$ cat src/rtl/pc_sched_pkg.sv
// pc_sched_pkg: shared types and constants for the preemptive program counter.
// Holds the run-mode enum, the OS entry address and the action codes used to
// rank the competing per-cycle events (halt, fault, expiry, dispatch, jump, increment).
package pc_sched_pkg;

  typedef enum logic {
    MODE_OS   = 1'b0,
    MODE_USER = 1'b1
  } mode_e;

  // Control always returns to the OS at this address.
  localparam int OS_ENTRY = 0;

  // Action codes, listed from highest to lowest priority.
  typedef logic [2:0] act_t;
  localparam act_t ACT_HOLD     = 3'd0;
  localparam act_t ACT_HALT     = 3'd1;
  localparam act_t ACT_FAULT    = 3'd2;
  localparam act_t ACT_EXPIRE   = 3'd3;
  localparam act_t ACT_DISPATCH = 3'd4;
  localparam act_t ACT_JUMP     = 3'd5;
  localparam act_t ACT_INC      = 3'd6;

endpackage

$ cat src/rtl/pc_sched_if.sv
// pc_sched_if: control and status bundle between the fetch/OS side (master)
// and the scheduling program counter (slave).
// The fault signal exists only when PC_BOUNDS_CHECK_EN is defined.
interface pc_sched_if #(
  parameter int ADDR_WIDTH    = 32,
  parameter int NUM_CTX       = 4,
  parameter int CTX_WIDTH     = $clog2(NUM_CTX),
  parameter int QUANTUM_WIDTH = 16
);
  logic                     stall;
  logic                     halt;
  logic                     jump;
  logic [ADDR_WIDTH-1:0]    jump_address;
  logic                     write_quantum;
  logic [QUANTUM_WIDTH-1:0] quantum;
  logic                     dispatch;
  logic [CTX_WIDTH-1:0]     dispatch_ctx;
  logic                     init_ctx;
  logic [ADDR_WIDTH-1:0]    init_address;

  logic [ADDR_WIDTH-1:0]    output_address;
  logic                     user_mode;
  logic [CTX_WIDTH-1:0]     current_ctx;
  logic                     program_ended;
  logic                     quantum_expired;
  logic [NUM_CTX-1:0]       ctx_done;
`ifdef PC_BOUNDS_CHECK_EN
  logic                     fault;
`endif

  modport master (
`ifdef PC_BOUNDS_CHECK_EN
    input  fault,
`endif
    output stall, halt, jump, jump_address, write_quantum, quantum,
    output dispatch, dispatch_ctx, init_ctx, init_address,
    input  output_address, user_mode, current_ctx, program_ended,
    input  quantum_expired, ctx_done
  );

  modport slave (
`ifdef PC_BOUNDS_CHECK_EN
    output fault,
`endif
    input  stall, halt, jump, jump_address, write_quantum, quantum,
    input  dispatch, dispatch_ctx, init_ctx, init_address,
    output output_address, user_mode, current_ctx, program_ended,
    output quantum_expired, ctx_done
  );

endinterface

$ cat src/rtl/pc_sched_ctx_table.sv
// pc_ctx_table: saved user-context PCs plus per-context done flags.
// One write port (save or OS init), an extra done-set port for halts/traps,
// and one asynchronous read port addressed by the dispatch context.
module pc_ctx_table
  import pc_sched_pkg::*;
#(
  parameter int ADDR_WIDTH = 32,
  parameter int NUM_CTX    = 4,
  parameter int CTX_WIDTH  = $clog2(NUM_CTX)
) (
  input  logic                  clk_i,
  input  logic                  rst_ni,
  input  logic                  wrEn_i,
  input  logic [CTX_WIDTH-1:0]  wrIdx_i,
  input  logic [ADDR_WIDTH-1:0] wrData_i,
  input  logic                  clrDone_i,
  input  logic                  setDone_i,
  input  logic [CTX_WIDTH-1:0]  setIdx_i,
  input  logic [CTX_WIDTH-1:0]  rdIdx_i,
  output logic [ADDR_WIDTH-1:0] rdData_o,
  output logic                  rdDone_o,
  output logic [NUM_CTX-1:0]    done_o
);

  logic [ADDR_WIDTH-1:0] saved_q [NUM_CTX];
  logic [NUM_CTX-1:0]    done_q;

  // Register file update; an init clearing a flag overrides a same-cycle set.
  always_ff @(posedge clk_i or negedge rst_ni) begin
    if (!rst_ni) begin
      for (int i = 0; i < NUM_CTX; i++) begin
        saved_q[i] <= ADDR_WIDTH'(OS_ENTRY);
      end
      done_q <= '1;
    end else begin
      if (wrEn_i) begin
        saved_q[wrIdx_i] <= wrData_i;
      end
      if (setDone_i) begin
        done_q[setIdx_i] <= 1'b1;
      end
      if (wrEn_i && clrDone_i) begin
        done_q[wrIdx_i] <= 1'b0;
      end
    end
  end

  assign rdData_o = saved_q[rdIdx_i];
  assign rdDone_o = done_q[rdIdx_i];
  assign done_o   = done_q;

endmodule

$ cat src/rtl/pc_sched.sv
// pc_sched: fetch-address program counter with preemptive multi-context scheduling.
// Runs either the OS or one user context, counts a per-dispatch quantum and saves
// the interrupted user PC on preemption. Optional feature macro: PC_BOUNDS_CHECK_EN
// (user jumps below OS_LIMIT or wrapping increments trap back to the OS).
module pc_sched
  import pc_sched_pkg::*;
#(
  parameter int ADDR_WIDTH    = 32,
  parameter int NUM_CTX       = 4,
  parameter int CTX_WIDTH     = $clog2(NUM_CTX),
  parameter int OS_LIMIT      = 512,
  parameter int QUANTUM_WIDTH = 16
) (
  input logic       clock,
  input logic       reset,
  pc_sched_if.slave bus
);

  localparam logic [ADDR_WIDTH-1:0] OS_ENTRY_ADDR = ADDR_WIDTH'(OS_ENTRY);
  localparam logic [ADDR_WIDTH-1:0] USER_BASE     = ADDR_WIDTH'(OS_LIMIT);

  mode_e                    mode_q, mode_d;
  logic [ADDR_WIDTH-1:0]    pc_q, pc_d;
  logic [CTX_WIDTH-1:0]     ctx_q, ctx_d;
  logic [QUANTUM_WIDTH-1:0] cnt_q, cnt_d;
  logic [QUANTUM_WIDTH-1:0] maxQuantum_q, maxQuantum_d;
  logic                     programEnded_q, programEnded_d;
  logic                     quantumExpired_q, quantumExpired_d;
`ifdef PC_BOUNDS_CHECK_EN
  logic                     fault_q, fault_d;
`endif

  logic                     tblWrEn;
  logic [CTX_WIDTH-1:0]     tblWrIdx;
  logic [ADDR_WIDTH-1:0]    tblWrData;
  logic                     tblClrDone;
  logic                     tblSetDone;
  logic [CTX_WIDTH-1:0]     tblSetIdx;
  logic [ADDR_WIDTH-1:0]    tblRdData;
  logic                     tblRdDone;
  logic [NUM_CTX-1:0]       tblDone;

  logic [ADDR_WIDTH-1:0]    nextAddr;
  logic [QUANTUM_WIDTH:0]   cntInc;
  logic                     expire;
  logic                     boundsFault;
  logic                     dispCtxDone;
  logic [ADDR_WIDTH-1:0]    dispAddr;
  act_t                     act;

  pc_ctx_table #(
    .ADDR_WIDTH (ADDR_WIDTH),
    .NUM_CTX    (NUM_CTX),
    .CTX_WIDTH  (CTX_WIDTH)
  ) u_ctx_table (
    .clk_i     (clock),
    .rst_ni    (reset),
    .wrEn_i    (tblWrEn),
    .wrIdx_i   (tblWrIdx),
    .wrData_i  (tblWrData),
    .clrDone_i (tblClrDone),
    .setDone_i (tblSetDone),
    .setIdx_i  (tblSetIdx),
    .rdIdx_i   (bus.dispatch_ctx),
    .rdData_o  (tblRdData),
    .rdDone_o  (tblRdDone),
    .done_o    (tblDone)
  );

  // The counter is widened by one bit so the expiry compare never sees a wrap.
  assign nextAddr    = bus.jump ? bus.jump_address : pc_q + ADDR_WIDTH'(1);
  assign cntInc      = {1'b0, cnt_q} + (QUANTUM_WIDTH + 1)'(1);
  assign expire      = (maxQuantum_q != '0) && (cntInc >= {1'b0, maxQuantum_q});
  assign boundsFault = bus.jump ? (bus.jump_address < USER_BASE) : (pc_q == '1);
  // A same-cycle init of the dispatched context takes effect for that dispatch.
  assign dispCtxDone = bus.init_ctx ? 1'b0 : tblRdDone;
  assign dispAddr    = bus.init_ctx ? bus.init_address : tblRdData;

`ifndef PC_BOUNDS_CHECK_EN
  logic unusedBoundsFault;
  assign unusedBoundsFault = boundsFault;
`endif

  // Pick the winning event for this cycle and derive all next-state values.
  always_comb begin
    mode_d           = mode_q;
    pc_d             = pc_q;
    ctx_d            = ctx_q;
    cnt_d            = cnt_q;
    maxQuantum_d     = bus.write_quantum ? bus.quantum : maxQuantum_q;
    programEnded_d   = 1'b0;
    quantumExpired_d = 1'b0;
`ifdef PC_BOUNDS_CHECK_EN
    fault_d          = 1'b0;
`endif
    // The OS init owns the table write port; it also wins over an expiry save.
    tblWrEn          = bus.init_ctx;
    tblWrIdx         = bus.dispatch_ctx;
    tblWrData        = bus.init_address;
    tblClrDone       = bus.init_ctx;
    tblSetDone       = 1'b0;
    tblSetIdx        = ctx_q;
    act              = ACT_HOLD;

    if (!bus.stall) begin
      if (mode_q == MODE_OS) begin
        if (bus.halt)                             act = ACT_HALT;
        else if (bus.dispatch && !dispCtxDone)    act = ACT_DISPATCH;
        else if (bus.jump)                        act = ACT_JUMP;
        else                                      act = ACT_INC;
      end else begin
        if (bus.halt)                             act = ACT_HALT;
`ifdef PC_BOUNDS_CHECK_EN
        else if (boundsFault)                     act = ACT_FAULT;
`endif
        else if (expire)                          act = ACT_EXPIRE;
        else if (bus.jump)                        act = ACT_JUMP;
        else                                      act = ACT_INC;
      end
    end

    case (act)
      ACT_HALT: begin
        pc_d   = OS_ENTRY_ADDR;
        cnt_d  = '0;
        mode_d = MODE_OS;
        if (mode_q == MODE_USER) begin
          programEnded_d = 1'b1;
          tblSetDone     = 1'b1;
        end
      end
      ACT_FAULT: begin
        pc_d       = OS_ENTRY_ADDR;
        cnt_d      = '0;
        mode_d     = MODE_OS;
        tblSetDone = 1'b1;
`ifdef PC_BOUNDS_CHECK_EN
        fault_d    = 1'b1;
`endif
      end
      ACT_EXPIRE: begin
        pc_d             = OS_ENTRY_ADDR;
        cnt_d            = '0;
        mode_d           = MODE_OS;
        quantumExpired_d = 1'b1;
        if (!bus.init_ctx) begin
          tblWrEn    = 1'b1;
          tblWrIdx   = ctx_q;
          tblWrData  = nextAddr;
          tblClrDone = 1'b0;
        end
      end
      ACT_DISPATCH: begin
        pc_d   = dispAddr;
        ctx_d  = bus.dispatch_ctx;
        cnt_d  = '0;
        mode_d = MODE_USER;
      end
      ACT_JUMP, ACT_INC: begin
        pc_d = nextAddr;
        if ((mode_q == MODE_USER) && (cnt_q != '1)) begin
          cnt_d = cnt_q + QUANTUM_WIDTH'(1);
        end
      end
      default: begin
      end
    endcase
  end

  // State register with asynchronous active-low reset into the OS entry point.
  always_ff @(posedge clock or negedge reset) begin
    if (!reset) begin
      mode_q           <= MODE_OS;
      pc_q             <= OS_ENTRY_ADDR;
      ctx_q            <= '0;
      cnt_q            <= '0;
      maxQuantum_q     <= '0;
      programEnded_q   <= 1'b0;
      quantumExpired_q <= 1'b0;
`ifdef PC_BOUNDS_CHECK_EN
      fault_q          <= 1'b0;
`endif
    end else begin
      mode_q           <= mode_d;
      pc_q             <= pc_d;
      ctx_q            <= ctx_d;
      cnt_q            <= cnt_d;
      maxQuantum_q     <= maxQuantum_d;
      programEnded_q   <= programEnded_d;
      quantumExpired_q <= quantumExpired_d;
`ifdef PC_BOUNDS_CHECK_EN
      fault_q          <= fault_d;
`endif
    end
  end

  assign bus.output_address  = pc_q;
  assign bus.user_mode       = (mode_q == MODE_USER);
  assign bus.current_ctx     = ctx_q;
  assign bus.program_ended   = programEnded_q;
  assign bus.quantum_expired = quantumExpired_q;
  assign bus.ctx_done        = tblDone;
`ifdef PC_BOUNDS_CHECK_EN
  assign bus.fault           = fault_q;
`endif

endmodule

$ cat src/flat_wrapper.sv
// flat-port wrapper written by rule: the top's interface ports become plain ports
module pc_sched_flat import pc_sched_pkg::*;
#(
  parameter int ADDR_WIDTH    = 32,
  parameter int NUM_CTX       = 4,
  parameter int CTX_WIDTH     = $clog2(NUM_CTX),
  parameter int OS_LIMIT      = 512,
  parameter int QUANTUM_WIDTH = 16
)
  (clock, reset, bus_stall, bus_halt, bus_jump, bus_jump_address, bus_write_quantum, bus_quantum, bus_dispatch, bus_dispatch_ctx, bus_init_ctx, bus_init_address, bus_output_address, bus_user_mode, bus_current_ctx, bus_program_ended, bus_quantum_expired, bus_ctx_done);
  pc_sched_if #(.ADDR_WIDTH(ADDR_WIDTH), .NUM_CTX(NUM_CTX), .CTX_WIDTH(CTX_WIDTH), .QUANTUM_WIDTH(QUANTUM_WIDTH)) bus_i ();
  input logic clock;
  input logic reset;
  input wire logic [$bits(bus_i.stall)-1:0] bus_stall;
  input wire logic [$bits(bus_i.halt)-1:0] bus_halt;
  input wire logic [$bits(bus_i.jump)-1:0] bus_jump;
  input wire logic [$bits(bus_i.jump_address)-1:0] bus_jump_address;
  input wire logic [$bits(bus_i.write_quantum)-1:0] bus_write_quantum;
  input wire logic [$bits(bus_i.quantum)-1:0] bus_quantum;
  input wire logic [$bits(bus_i.dispatch)-1:0] bus_dispatch;
  input wire logic [$bits(bus_i.dispatch_ctx)-1:0] bus_dispatch_ctx;
  input wire logic [$bits(bus_i.init_ctx)-1:0] bus_init_ctx;
  input wire logic [$bits(bus_i.init_address)-1:0] bus_init_address;
  output wire logic [$bits(bus_i.output_address)-1:0] bus_output_address;
  output wire logic [$bits(bus_i.user_mode)-1:0] bus_user_mode;
  output wire logic [$bits(bus_i.current_ctx)-1:0] bus_current_ctx;
  output wire logic [$bits(bus_i.program_ended)-1:0] bus_program_ended;
  output wire logic [$bits(bus_i.quantum_expired)-1:0] bus_quantum_expired;
  output wire logic [$bits(bus_i.ctx_done)-1:0] bus_ctx_done;
  assign bus_i.stall = bus_stall;
  assign bus_i.halt = bus_halt;
  assign bus_i.jump = bus_jump;
  assign bus_i.jump_address = bus_jump_address;
  assign bus_i.write_quantum = bus_write_quantum;
  assign bus_i.quantum = bus_quantum;
  assign bus_i.dispatch = bus_dispatch;
  assign bus_i.dispatch_ctx = bus_dispatch_ctx;
  assign bus_i.init_ctx = bus_init_ctx;
  assign bus_i.init_address = bus_init_address;
  assign bus_output_address = bus_i.output_address;
  assign bus_user_mode = bus_i.user_mode;
  assign bus_current_ctx = bus_i.current_ctx;
  assign bus_program_ended = bus_i.program_ended;
  assign bus_quantum_expired = bus_i.quantum_expired;
  assign bus_ctx_done = bus_i.ctx_done;
  pc_sched #(.ADDR_WIDTH(ADDR_WIDTH), .NUM_CTX(NUM_CTX), .CTX_WIDTH(CTX_WIDTH), .OS_LIMIT(OS_LIMIT), .QUANTUM_WIDTH(QUANTUM_WIDTH)) u_core (.clock(clock), .reset(reset), .bus(bus_i));
endmodule
$ cat config.mk
export PLATFORM = asap7
export DESIGN_NAME = pc_sched_flat
export DESIGN_NICKNAME = d
export VERILOG_FILES = /design/src/rtl/pc_sched_pkg.sv /design/src/rtl/pc_sched_if.sv /design/src/rtl/pc_sched_ctx_table.sv /design/src/rtl/pc_sched.sv /design/src/flat_wrapper.sv
export SDC_FILE = /design/constraint.sdc
export NUM_CORES = 1
export LEC_CHECK = 0
export ABC_AREA = 0
export BUFFER_PORTS_ARGS = -buffer_cell BUFx2_ASAP7_75t_R
export CORE_MARGIN = 2
export CORE_UTILIZATION = 45
export CORNER = BC
export DETAILED_ROUTE_END_ITERATION = 6
export PLACE_DENSITY = 0.63
export SYNTH_ARGS = -nofsm -noshare
export SYNTH_HDL_FRONTEND = slang
export SYNTH_SLANG_ARGS = --single-unit
$ cat constraint.sdc
# times in ps, capacitances in fF
create_clock -name clock -period 610 [get_ports clock]
set_clock_uncertainty 10 [all_clocks]
set_input_delay 91.5 -clock clock [delete_from_list [all_inputs] [get_ports clock]]
set_output_delay 91.5 -clock clock [all_outputs]
set_load 5 [all_outputs]
==> flow_metrics.py, run 1 <==
metrics = {
    "outcome": {
        "run_status": "finished, violations left",
        "failed_checks": "max-slew violations",
    },
    "pwr": {
        "cellPowerDensity_nw_per_um2": 6791,
        "power.static_leakage_uw": 0.09631,
        "worst_supply_voltage_drop_on_vdd_v": 0.001835,
    },
    "worst_setup_path": {
        "timing.critical_path.fanout_max": 44,
        "crit_chain": "OR4x1 -> OR3x1 -> OR4x1 -> XNOR2x2 -> AND3x1 -> AND3x1 -> AOI211x1 -> OAI21x1 -> BUFx6f -> NOR2x1 -> AO21x1",
        "critical_path.max_stage_delay_ps": 67,
        "setup.worst_path.class": "flop to flop",
        "crit_path_slowest_cell": "OAI21x1",
        "timing.reg2reg.setup_slack_ps": 110,
        "worstSetupStartpointType": "flop",
        "worst_r2r_startpoint": "u_core.cnt_q[1]$_DFFE_PN0P_",
        "worstPathRequired_ps": 664,
        "worst_r2r_endpoint": "u_core.u_ctx_table.saved_q[18]$_DFFE_PN0P_",
        "critical_path_buf_inv_count": 1,
        "timing.reg2reg.worst_path_depth": 11,
        "path_delay_family": "simple AND/OR/NAND/NOR gates",
        "worst_setup_path_end_kind": "flop",
        "timing.critical_path.arrival_ps": 554,
    },
    "layout": {
        "final_area_um2": 203.7,
        "regArea_um2": 76.20,
        "count_of_placed_standard_cells_in_the_final_layout_fillers_left_out": 1783,
        "area_growth_syn_to_layout_pct": 12.42,
        "fin_nets": 1712,
        "antenna_cells_inserted": 0,
        "final_core_utilization": 0.5173,
        "final_layout_size_suffix_gt1_frac": 0.2841,
        "multiInputGateArea_um2": 91.01,
        "filler_cell_count": 2121,
    },
    "die": {
        "horizontal_extent_of_the_die_um": 24.07,
        "die_h_um": 24.07,
        "number_of_cell_rows": 73,
        "initial_utilization": 0.4602,
        "ioPinCount": 131,
        "floorplan.die_area_um2": 579.2,
        "floorplan.core_area_um2": 393.8,
    },
    "placed_design": {
        "io_buffer_count": 130,
        "placed_cells_incl_taps": 1741,
        "detailed_place_hpwl_mm": 2.931,
        "place.gp.congestion": 0.5730,
        "placed_area_um2": 197.2,
    },
    "drt": {
        "first_iter_violations": 391,
        "post_drt_via_cell_ratio": 7.562,
        "dr_wl_m4_um": 419,
        "wire_per_inst_um": 2.409,
        "m2_length_mm": 1.814,
        "drtAntennaViolNets": 0,
        "drt_wl_total_mm": 4.295,
        "m3_length_mm": 1.935,
        "drc": 0,
        "drt-pass1-iter-count": 4,
        "num_vias": 13480,
    },
    "timing": {
        "maxSlewViolCount": 48,
        "setup_repair_after_global_routing_missed_its_margin": "false",
        "hold_ws_ps": 20.78,
        "slew_headroom": -0.1116,
        "finalCriticalPeriod_ps": 500.4,
        "worstMarginPinSlew_ps": 355.7,
        "finalSetupTns_ps": 0,
        "final_setup_violation_count": 0,
        "post-route-period-util": 0.8204,
        "maxClockFrequency_ghz": 1.998,
        "hold_violations": 0,
    },
    "logic_synthesis": {
        "combinational_family_with_the_most_area_after_synthesis": "compound AO/OA/AOI/OAI gates",
        "synth_fa_ha_area_frac": 0.0007241,
        "synthFlopType": "DFFASRHQNx1",
        "count_of_yosys_warnings_during_synthesis": 1,
        "mappedNetlistArea_um2": 181.2,
        "synth.lib_cells_used.distinct": 42,
        "synth.top_cell.area_share": 0.4205,
        "post_synth_and_or_nand_nor_area_fraction": 0.1931,
        "synth.top_cells.by_area": "DFFASRHQNx1, AO21x1, NOR2x1, OA21x2, OA211x2",
        "yosys_register_bits": 201,
        "postSynthCellCount": 1355,
        "yosys.area.top_type": "DFFASRHQNx1",
        "synth-compound-area-share": 0.2871,
        "sequential_to_total_area_share_from_yosys_stat": 0.4205,
        "synth.avg_cell_area_um2": 0.1337,
        "postSynth.asyncResetShare": 1.000,
        "yosys.area_share.xor_xnor": 0.02132,
    },
    "global_route": {
        "first_global_vias": 11550,
        "overflow": 0,
        "most_used_routing_layer_in_global_routing": "M2",
        "pin_count_of_the_biggest_net_entering_global_routing": 133,
        "grt_util_overall": 0.08599,
        "grt_use_m2": 0.2240,
        "grtUsagem4": 0.02002,
        "grt_pass1_wl_mm": 6.577,
        "grtUsagem3": 0.1590,
    },
    "hold_path": {
        "hold_path_class": "primary input to flop",
        "hold_worst_path_end": "u_core.maxQuantum_q[3]$_DFFE_PN0P_",
        "hold_path_start": "bus_quantum[3]",
        "timing.hold.worst_path_depth": 2,
    },
    "cts": {
        "clock_tree.root_cell": "BUFx4",
        "clock_tree_from_tritoncts": "done",
        "postCtsHoldBufs": 0,
        "reg_clk_slew_reported_paths_ps": 12,
        "cts_resized": 0,
        "cts.path.max_buffers": 3,
        "cts_inserted_buffers": 25,
        "worstSkewPairLatency_ps": 72,
        "post-cts-setup-buffer-count": 0,
        "clock_sink_count": 201,
        "clock_tree.htree_level_count": 1,
    },
    "run": {
        "max_cap_violations": 0,
    },
}
power breakdown:
group          internal (uW)  leakage [uW]  switching, uW  total [uW]
Clock                    270       0.00557            177         446
Sequential               488        0.0229           69.2         557
Combinational            193        0.0679            187         380
through the flow:
stage                     total power [uW]  setup WS [ps]
after global routing                  1431          103.1
after floorplan                      869.4          218.4
after detailed placement             940.2          129.3
after global placement               938.6          138.8
after CTS                             1387          123.3
final                                 1384          109.6
worst reg2reg max path: stages (launching register included):
cell         delay [ps]
DFFASRHQNx1          65
OR4x1                60
OR3x1                38
OR4x1                39
XNOR2x2              24
AND3x1               20
AND3x1               20
AOI211x1             53
OAI21x1              70
BUFx6f               36
NOR2x1               40
AO21x1               18
Yosys cell counts, types with 2 or more instances:
cell and instances:
AO21x1 216, DFFASRHQNx1 201, NOR2x1 149, INVx1 135, OA21x2 110, NAND2x1 84, OA211x2 84, BUFx2 79
OR3x1 55, AO221x1 35, AND3x1 28, OAI21x1 24, AND2x2 23, BUFx3 20, XNOR2x2 20, OR2x2 15
AO21x2 8, AOI21x1 8, OR4x1 8, OR5x1 7, AND4x1 5, OR3x4 5, AO22x1 4, AO32x1 4
BUFx6f 3, NOR3x1 3, XOR2x2 3, AOI211x1 2, AOI22x1 2, OR4x2 2, OR5x2 2
sequential cells by signal, indices dropped and copies added (netlist names):
signal                      count
u_core.bus.quantum_expired      1
u_core.maxQuantum_q            16
u_core.u_ctx_table.saved_q    128
u_core.bus.output_address      32
u_core.u_ctx_table.done_o       4
u_core.bus.current_ctx          2
u_core.cnt_q                   16
u_core.bus.program_ended        1
u_core.bus.user_mode            1
how the worst max path moves through the flow:
stage                                start  slack [ps]  depth (start not counted)                                    endpoint
2_1_floorplan  u_core.cnt_q[1]$_DFFE_PN0P_         218                         14  u_core.u_ctx_table.saved_q[97]$_DFFE_PN0P_
4_1_cts        u_core.cnt_q[1]$_DFFE_PN0P_         123                         11  u_core.u_ctx_table.saved_q[22]$_DFFE_PN0P_
5_1_grt        u_core.cnt_q[1]$_DFFE_PN0P_         103                         11  u_core.u_ctx_table.saved_q[22]$_DFFE_PN0P_
6_report       u_core.cnt_q[1]$_DFFE_PN0P_         110                         11  u_core.u_ctx_table.saved_q[18]$_DFFE_PN0P_
3_3_place_gp   u_core.cnt_q[1]$_DFFE_PN0P_         139                         11  u_core.u_ctx_table.saved_q[17]$_DFFE_PN0P_
3_5_place_dp   u_core.cnt_q[1]$_DFFE_PN0P_         129                         11  u_core.u_ctx_table.saved_q[22]$_DFFE_PN0P_
per-layer routing:
layer	share of wire	vias up
M5	0.029	0
M3	0.45	780
M4	0.098	92
M1	-	5001
M6	0	0
M2	0.42	7610
M7	0	-
cell type report:
class | count | share of cell area
inverter | 135 | 0.02898
multi-input combinational | 915 | 0.4467
clock buffer | 42 | 0.03192
sequential | 201 | 0.3740
tie | 201 | 0.04315
timing repair buffer | 143 | 0.05432
tap | 146 | 0.02090
cell families (layout without fill, tap and decap cells):
family                     Yosys count  in the layout
AOI/OAI and AO/OA                  502            502
and+or+nand+nor                    388            388
other                                1            201
xor gates and xnor gates            24             24
DFF                                201            201
adders and majority gates            1              1
buffers and inverters              238            320
layout by cell type, fill, tap and decap left out, types with 2 or more instances in the layout:
cell type / n
AND2x2: 23
AND3x1: 28
AND4x1: 5
AO21x1: 216
AO21x2: 8
AO221x1: 35
AO22x1: 4
AO32x1: 4
AOI211x1: 2
AOI21x1: 8
AOI22x1: 2
BUFx12: 5
BUFx2: 137
BUFx3: 7
BUFx4: 4
BUFx6f: 7
BUFx8: 25
DFFASRHQNx1: 201
INVx1: 135
NAND2x1: 84
NOR2x1: 149
NOR3x1: 3
OA211x2: 84
OA21x2: 110
OAI21x1: 24
OR2x2: 15
OR3x1: 55
OR3x4: 5
OR4x1: 8
OR4x2: 2
OR5x1: 7
OR5x2: 2
TIEHIx1: 201
XNOR2x2: 20
XOR2x2: 3
Note: power is estimated with default switching activity, not from simulation.
==> run 2, diff against run 1 <==
Settings changed: PLACE_DENSITY 0.63 to 0.65.
Clock period 610 ps to 450 ps, I/O delays scaled along.
==> run 2 against run 1 <==
Net effect:
- the run now ends clean
- setup slack lost 94 ps
- sequential power grew 35%
- combinational power grew 37%
- sequential share of layout area shrank 0.62 points
- maximum frequency grew 15%
- global-route usage grew 0.096 points
- design area grew 1.7%
- sequential cell count is the same
- first-iteration DRC count shrank 29%
- clock power grew 37%
- via count grew 1.4%
- count of clock-buffer cells in the layout shrank 1
- largest power group unchanged
==> flow_metrics.py, run 2 (synthesis gave the netlist of run 1 again) <==
metrics = {
    "cts": {
        "clock_tree.root_cell": "BUFx4",
        "clock_tree.htree_level_count": 1,
        "cts_inserted_buffers": 25,
        "cts_resized": 0,
        "cts.path.max_buffers": 3,
        "reg_clk_slew_reported_paths_ps": 12,
        "clock_sink_count": 201,
        "clock_tree_from_tritoncts": "done",
        "worstSkewPairLatency_ps": 73,
    },
    "timing": {
        "maxSlewViolCount": 0,
        "layout_setup_ws_ps": 15.66,
        "setup_repair_after_global_routing_missed_its_margin": "false",
        "maxClockFrequency_ghz": 2.302,
        "post-route-period-util": 0.9652,
        "final_setup_violation_count": 0,
        "finalCriticalPeriod_ps": 434.3,
        "slew_headroom": 0.1075,
        "worstMarginPinSlew_ps": 285.6,
        "finalSetupTns_ps": 0,
        "hold_violations": 0,
    },
    "global_route": {
        "first_global_vias": 11880,
        "grt_pass1_wl_mm": 6.651,
        "grt_util_overall": 0.08695,
        "overflow": 0,
        "pin_count_of_the_biggest_net_entering_global_routing": 94,
    },
    "die": {
        "ioPinCount": 131,
        "die_h_um": 24.07,
        "initial_utilization": 0.4602,
        "horizontal_extent_of_the_die_um": 24.07,
        "floorplan.die_area_um2": 579.2,
        "floorplan.core_area_um2": 393.8,
        "number_of_cell_rows": 73,
    },
    "outcome": {
        "run_status": "finished clean",
    },
    "drt": {
        "num_vias": 13670,
        "drc": 0,
        "wire_per_inst_um": 2.385,
        "post_drt_via_cell_ratio": 7.506,
        "first_iter_violations": 277,
        "drt-pass1-iter-count": 4,
        "drt_wl_total_mm": 4.343,
        "drtAntennaViolNets": 0,
    },
    "pwr": {
        "p_sw_frac": 0.3118,
        "worst_supply_voltage_drop_on_vdd_v": 0.002785,
        "share_clk_of_total_power": 0.325,
        "power.net_switching_uw": 588.4,
        "cellPowerDensity_nw_per_um2": 9110,
        "p_comb_frac": 0.275,
        "pwr-share-seq": 0.400,
        "internal_power_uw": 1299,
        "post-layout-total-power_uw": 1887,
        "power.static_leakage_uw": 0.09981,
    },
    "worst_setup_path": {
        "worstSetupStartpointType": "flop",
        "worst_setup_path_end_kind": "flop",
        "timing.critical_path.fanout_max": 40,
        "worstPathRequired_ps": 498,
        "setup.worst_path.class": "flop to flop",
        "timing.critical_path.arrival_ps": 482,
    },
    "placed_design": {
        "placement.setup.worst_slack_ps": 25.33,
        "placed_cells_incl_taps": 1762,
        "place.gp.congestion": 0.5706,
        "io_buffer_count": 130,
        "detailed_place_hpwl_mm": 3.016,
    },
    "layout": {
        "area_growth_syn_to_layout_pct": 14.31,
        "fin_nets": 1751,
        "flip_flop_count_of_the_largest_register_after_layout": 128,
        "antenna_cells_inserted": 0,
        "final_cell_mix": "AO21x1, DFFASRHQNx1, TIEHIx1",
        "top_register": "u_core.u_ctx_table.saved_q",
        "count_of_placed_standard_cells_in_the_final_layout_fillers_left_out": 1821,
        "final_layout_size_suffix_gt1_frac": 0.3003,
        "filler_cell_count": 2076,
        "layout.cells.most_common": "AO21x1",
    },
    "run": {
        "max_cap_violations": 0,
    },
    "hold_path": {
        "hold_path_class": "primary input to async pin",
    },
}
run 2: changes by cell type in the layout (fill, tap and decap cells not counted):
cell	change
BUFx3	+21
BUFx12	-2
BUFx2	+12
BUFx6f	+2
BUFx8	+5
run 2: layer usage:
layer	vias to the layer above	global-route usage	routed length, um
M1	5077	-	-
M2	7588	0.2177	1718
M3	903	0.1721	2055
M4	101	0.01897	460
M5	0	0.01490	109
M6	0	0	0
M7	-	0	0
run 2: layout make-up:
| cell class | instances | area [um^2] | share of cell area |
|---|---|---|---|
| Clock buffer | 41 | 6.619 | 0.03196 |
| Multi-Input combinational cell | 915 | 91.01 | 0.4394 |
| Sequential cell | 201 | 76.20 | 0.3678 |
| Timing Repair Buffer | 182 | 14.36 | 0.06933 |
| Tie cell | 201 | 8.792 | 0.04244 |
| Inverter | 135 | 5.905 | 0.02851 |
| Tap cell | 146 | 4.257 | 0.02055 |
run 2: worst paths after layout:
path / endpoint / slack [ps] / depth (start not counted) / from
setup reg to reg: u_core.u_ctx_table.saved_q[24]$_DFFE_PN0P_ / 16 / 12 / u_core.cnt_q[6]$_DFFE_PN0P_
min in group clock: u_core.maxQuantum_q[3]$_DFFE_PN0P_ / 9 / 3 / bus_quantum[3]
setup / recovery: u_core.u_ctx_table.saved_q[24]$_DFFE_PN0P_ / 16 / 12 / u_core.cnt_q[6]$_DFFE_PN0P_
max in group asynchronous: u_core.maxQuantum_q[9]$_DFFE_PN0P_ / 282 / 2 / reset
hold reg to reg: u_core.u_ctx_table.saved_q[97]$_DFFE_PN0P_ / 38 / 3 / u_core.u_ctx_table.saved_q[97]$_DFFE_PN0P_
hold / removal: u_core.u_ctx_table.saved_q[8]$_DFFE_PN0P_ / 6 / 1 / reset
run 2: power by group through the flow:
stage	combinational, uW	sequential [uW]	clock [uW]
floorplan	425	753	0
global placement	510	763	0
detailed placement	513	764	0
CTS	518	754	621
global route	544	760	644
finish	520	754	613
run 2: timing repair:
item                                    4_1_cts  5_1_grt
endpoints found under the hold margin        16        0
endpoints found under the setup margin        0        7
setup buffers                                 0        2
hold buffers                                 16        0
run 2: per-stage QoR:
stage | cell area, um^2 | util | hold WS, ps
global placement | 199.2 | 0.5058 | 38.01
detailed placement | 199.2 | 0.5058 | 38.53
CTS | 207.0 | 0.5255 | 4.756
global route | 207.1 | 0.5260 | 2.476
finish | 207.1 | 0.5260 | 5.558
floorplan | 190.0 | - | 31.71
run 2: worst max-delay path, cell delays in order, from the launching register on:
cell and delay, ps:
DFFASRHQNx1 58, OR4x1 47, OR3x1 34, OR4x1 39, XNOR2x2 24, AND3x1 20, AND3x1 20, AOI211x1 19
BUFx6f 25, NOR2x2 27, BUFx3 27, OA21x2 26, AO21x1 15
==> run 3, diff against run 2 <==
Settings changed: RECOVER_POWER set to 100.
==> run 3 against run 2 <==
Net effect:
- the run now ends with max-slew violations unresolved
- count of clock-buffer cells in the layout stayed put
- critical path type unchanged
- first-iteration DRC count rose by 5.8%
- utilization is 0.070 points lower
- clock power about the same
- sequential power barely moved
- non-clock buffer count did not move
==> flow_metrics.py, run 3 (synthesis gave the netlist of run 1 again) <==
metrics = {
    "worst_setup_path": {
        "crit_path_slowest_cell": "DFFASRHQNx1",
        "worstPathRequired_ps": 498,
        "timing.critical_path.arrival_ps": 483,
        "timing.reg2reg.setup_slack_ps": 15,
        "path_delay_family": "simple AND/OR/NAND/NOR gates",
        "crit_chain": "OR4x1 -> OR3x1 -> OR4x1 -> XNOR2x2 -> AND3x1 -> AND3x1 -> AOI211x1 -> BUFx6f -> NOR2x2 -> BUFx3 -> OA21x2 -> AO21x1",
        "critical_path.max_stage_delay_ps": 58,
        "setup.worst_path.class": "flop to flop",
        "timing.critical_path.fanout_max": 40,
        "timing.reg2reg.worst_path_depth": 12,
        "worst_r2r_startpoint": "u_core.cnt_q[6]$_DFFE_PN0P_",
        "worst_setup_path_end_kind": "flop",
        "worst_r2r_endpoint": "u_core.u_ctx_table.saved_q[24]$_DFFE_PN0P_",
        "critical_path_buf_inv_count": 2,
        "worstSetupStartpointType": "flop",
    },
    "die": {
        "initial_utilization": 0.4602,
        "floorplan.die_area_um2": 579.2,
        "number_of_cell_rows": 73,
        "die_h_um": 24.07,
        "ioPinCount": 131,
        "horizontal_extent_of_the_die_um": 24.07,
        "floorplan.core_area_um2": 393.8,
    },
    "timing": {
        "final_setup_violation_count": 0,
        "hold_violations": 0,
        "maxClockFrequency_ghz": 2.299,
        "finalSetupTns_ps": 0,
        "maxSlewViolCount": 88,
        "hold_ws_ps": 9.080,
        "slew_headroom": -0.2074,
        "worstMarginPinSlew_ps": 386.4,
        "setup_repair_after_global_routing_missed_its_margin": "false",
        "post-route-period-util": 0.9664,
        "finalCriticalPeriod_ps": 434.9,
        "layout_setup_ws_ps": 15.11,
    },
    "layout": {
        "flip_flop_count_of_the_largest_register_after_layout": 128,
        "fin_nets": 1751,
        "filler_cell_count": 2080,
        "antenna_cells_inserted": 0,
        "layout.cells.most_common": "AO21x1",
        "final_cell_mix": "AO21x1, DFFASRHQNx1, TIEHIx1",
        "final_core_utilization": 0.5253,
        "final_layout_size_suffix_gt1_frac": 0.3003,
        "area_growth_syn_to_layout_pct": 14.15,
        "count_of_placed_standard_cells_in_the_final_layout_fillers_left_out": 1821,
        "multiInputGateArea_um2": 91.01,
        "top_register": "u_core.u_ctx_table.saved_q",
        "regArea_um2": 76.20,
    },
    "global_route": {
        "first_global_vias": 11880,
        "grt_pass1_wl_mm": 6.651,
        "pin_count_of_the_biggest_net_entering_global_routing": 94,
        "overflow": 0,
        "grt_util_overall": 0.08695,
    },
    "pwr": {
        "worst_supply_voltage_drop_on_vdd_v": 0.002779,
        "cellPowerDensity_nw_per_um2": 9120,
        "power.static_leakage_uw": 0.09943,
    },
    "cts": {
        "cts.path.max_buffers": 3,
        "clock_tree.htree_level_count": 1,
        "clock_tree_from_tritoncts": "done",
        "cts_resized": 0,
        "worstSkewPairLatency_ps": 73,
        "cts_inserted_buffers": 25,
        "clock_sink_count": 201,
        "reg_clk_slew_reported_paths_ps": 12,
        "clock_tree.root_cell": "BUFx4",
    },
    "placed_design": {
        "io_buffer_count": 130,
        "placement.setup.worst_slack_ps": 25.33,
        "detailed_place_hpwl_mm": 3.016,
        "placed_cells_incl_taps": 1762,
        "place.gp.congestion": 0.5706,
    },
    "hold_path": {
        "hold_path_class": "primary input to flop",
        "hold_worst_path_end": "u_core.maxQuantum_q[13]$_DFFE_PN0P_",
        "timing.hold.worst_path_depth": 3,
        "hold_path_start": "bus_quantum[13]",
    },
    "drt": {
        "wire_per_inst_um": 2.389,
        "drc": 0,
        "num_vias": 13710,
        "drt_wl_total_mm": 4.351,
        "drtAntennaViolNets": 0,
        "post_drt_via_cell_ratio": 7.529,
        "drt-pass1-iter-count": 4,
        "first_iter_violations": 293,
    },
    "run": {
        "max_cap_violations": 0,
    },
    "outcome": {
        "run_status": "finished, violations left",
        "failed_checks": "max-slew violations",
    },
}
-- run 3: cell count changes in the layout (fill, tap and decap cells not counted) --
cell / before / now
BUFx2: 149 / 159
BUFx3: 28 / 21
BUFx4: 4 / 3
BUFx6f: 9 / 7
-- run 3: report_power, final --
group / internal, uW / switching, uW
Clock: 374 / 239
Combinational: 262 / 257
Sequential: 662 / 92.5
-- run 3: stage by stage --
| step | total power (uW) | instance area [um^2] |
|---|---|---|
| 6_report | 1886 | 206.9 |
| 5_1_grt | 1947 | 206.9 |
| 2_1_floorplan | 1178 | 190.0 |
| 3_5_place_dp | 1277 | 199.2 |
| 4_1_cts | 1892 | 207.0 |
| 3_3_place_gp | 1273 | 199.2 |
-- run 3: final cells by class --
class,instances,share of cell area
inverters,135,0.02855
repair buffers,182,0.06809
flip-flops and latches,201,0.3683
clock buffers,41,0.03200
tie cells,201,0.04250
well taps,146,0.02058
multi-input cells,915,0.4399
-- run 3: layer usage --
layer	vias up	wire (um)	track usage	share of wire
M7	-	0	0	0
M6	0	0	0	0
M5	0	114	0.01490	0.026
M4	114	455	0.01897	0.10
M3	919	2061	0.1721	0.47
M2	7601	1719	0.2177	0.40
M1	5077	-	-	-
-- run 3: how the worst max path moves through the flow --
stage / to / slack (ps) / start / depth (start not counted)
4_1_cts: u_core.u_ctx_table.saved_q[125]$_DFFE_PN0P_ / 23 / u_core.cnt_q[2]$_DFFE_PN0P_ / 12
6_report: u_core.u_ctx_table.saved_q[24]$_DFFE_PN0P_ / 15 / u_core.cnt_q[6]$_DFFE_PN0P_ / 12
2_1_floorplan: u_core.u_ctx_table.saved_q[97]$_DFFE_PN0P_ / 58 / u_core.cnt_q[1]$_DFFE_PN0P_ / 14
3_5_place_dp: u_core.u_ctx_table.saved_q[125]$_DFFE_PN0P_ / 25 / u_core.cnt_q[2]$_DFFE_PN0P_ / 12
5_1_grt: u_core.u_ctx_table.saved_q[13]$_DFFE_PN0P_ / 4 / u_core.cnt_q[6]$_DFFE_PN0P_ / 12
3_3_place_gp: u_core.u_ctx_table.saved_q[93]$_DFFE_PN0P_ / 30 / u_core.cnt_q[2]$_DFFE_PN0P_ / 12
-- run 3: tightest hold or removal path, delay by kind of cell --
kind / cells / cell delay (ps)
compound gates: 1 / 13
buf+inv: 2 / 22
-- run 3: repair_timing --
action,in CTS,in global routing
endpoints found under the hold margin,16,0
endpoints found under the setup margin,0,7
setup buffers,0,2
hold buffers,16,0
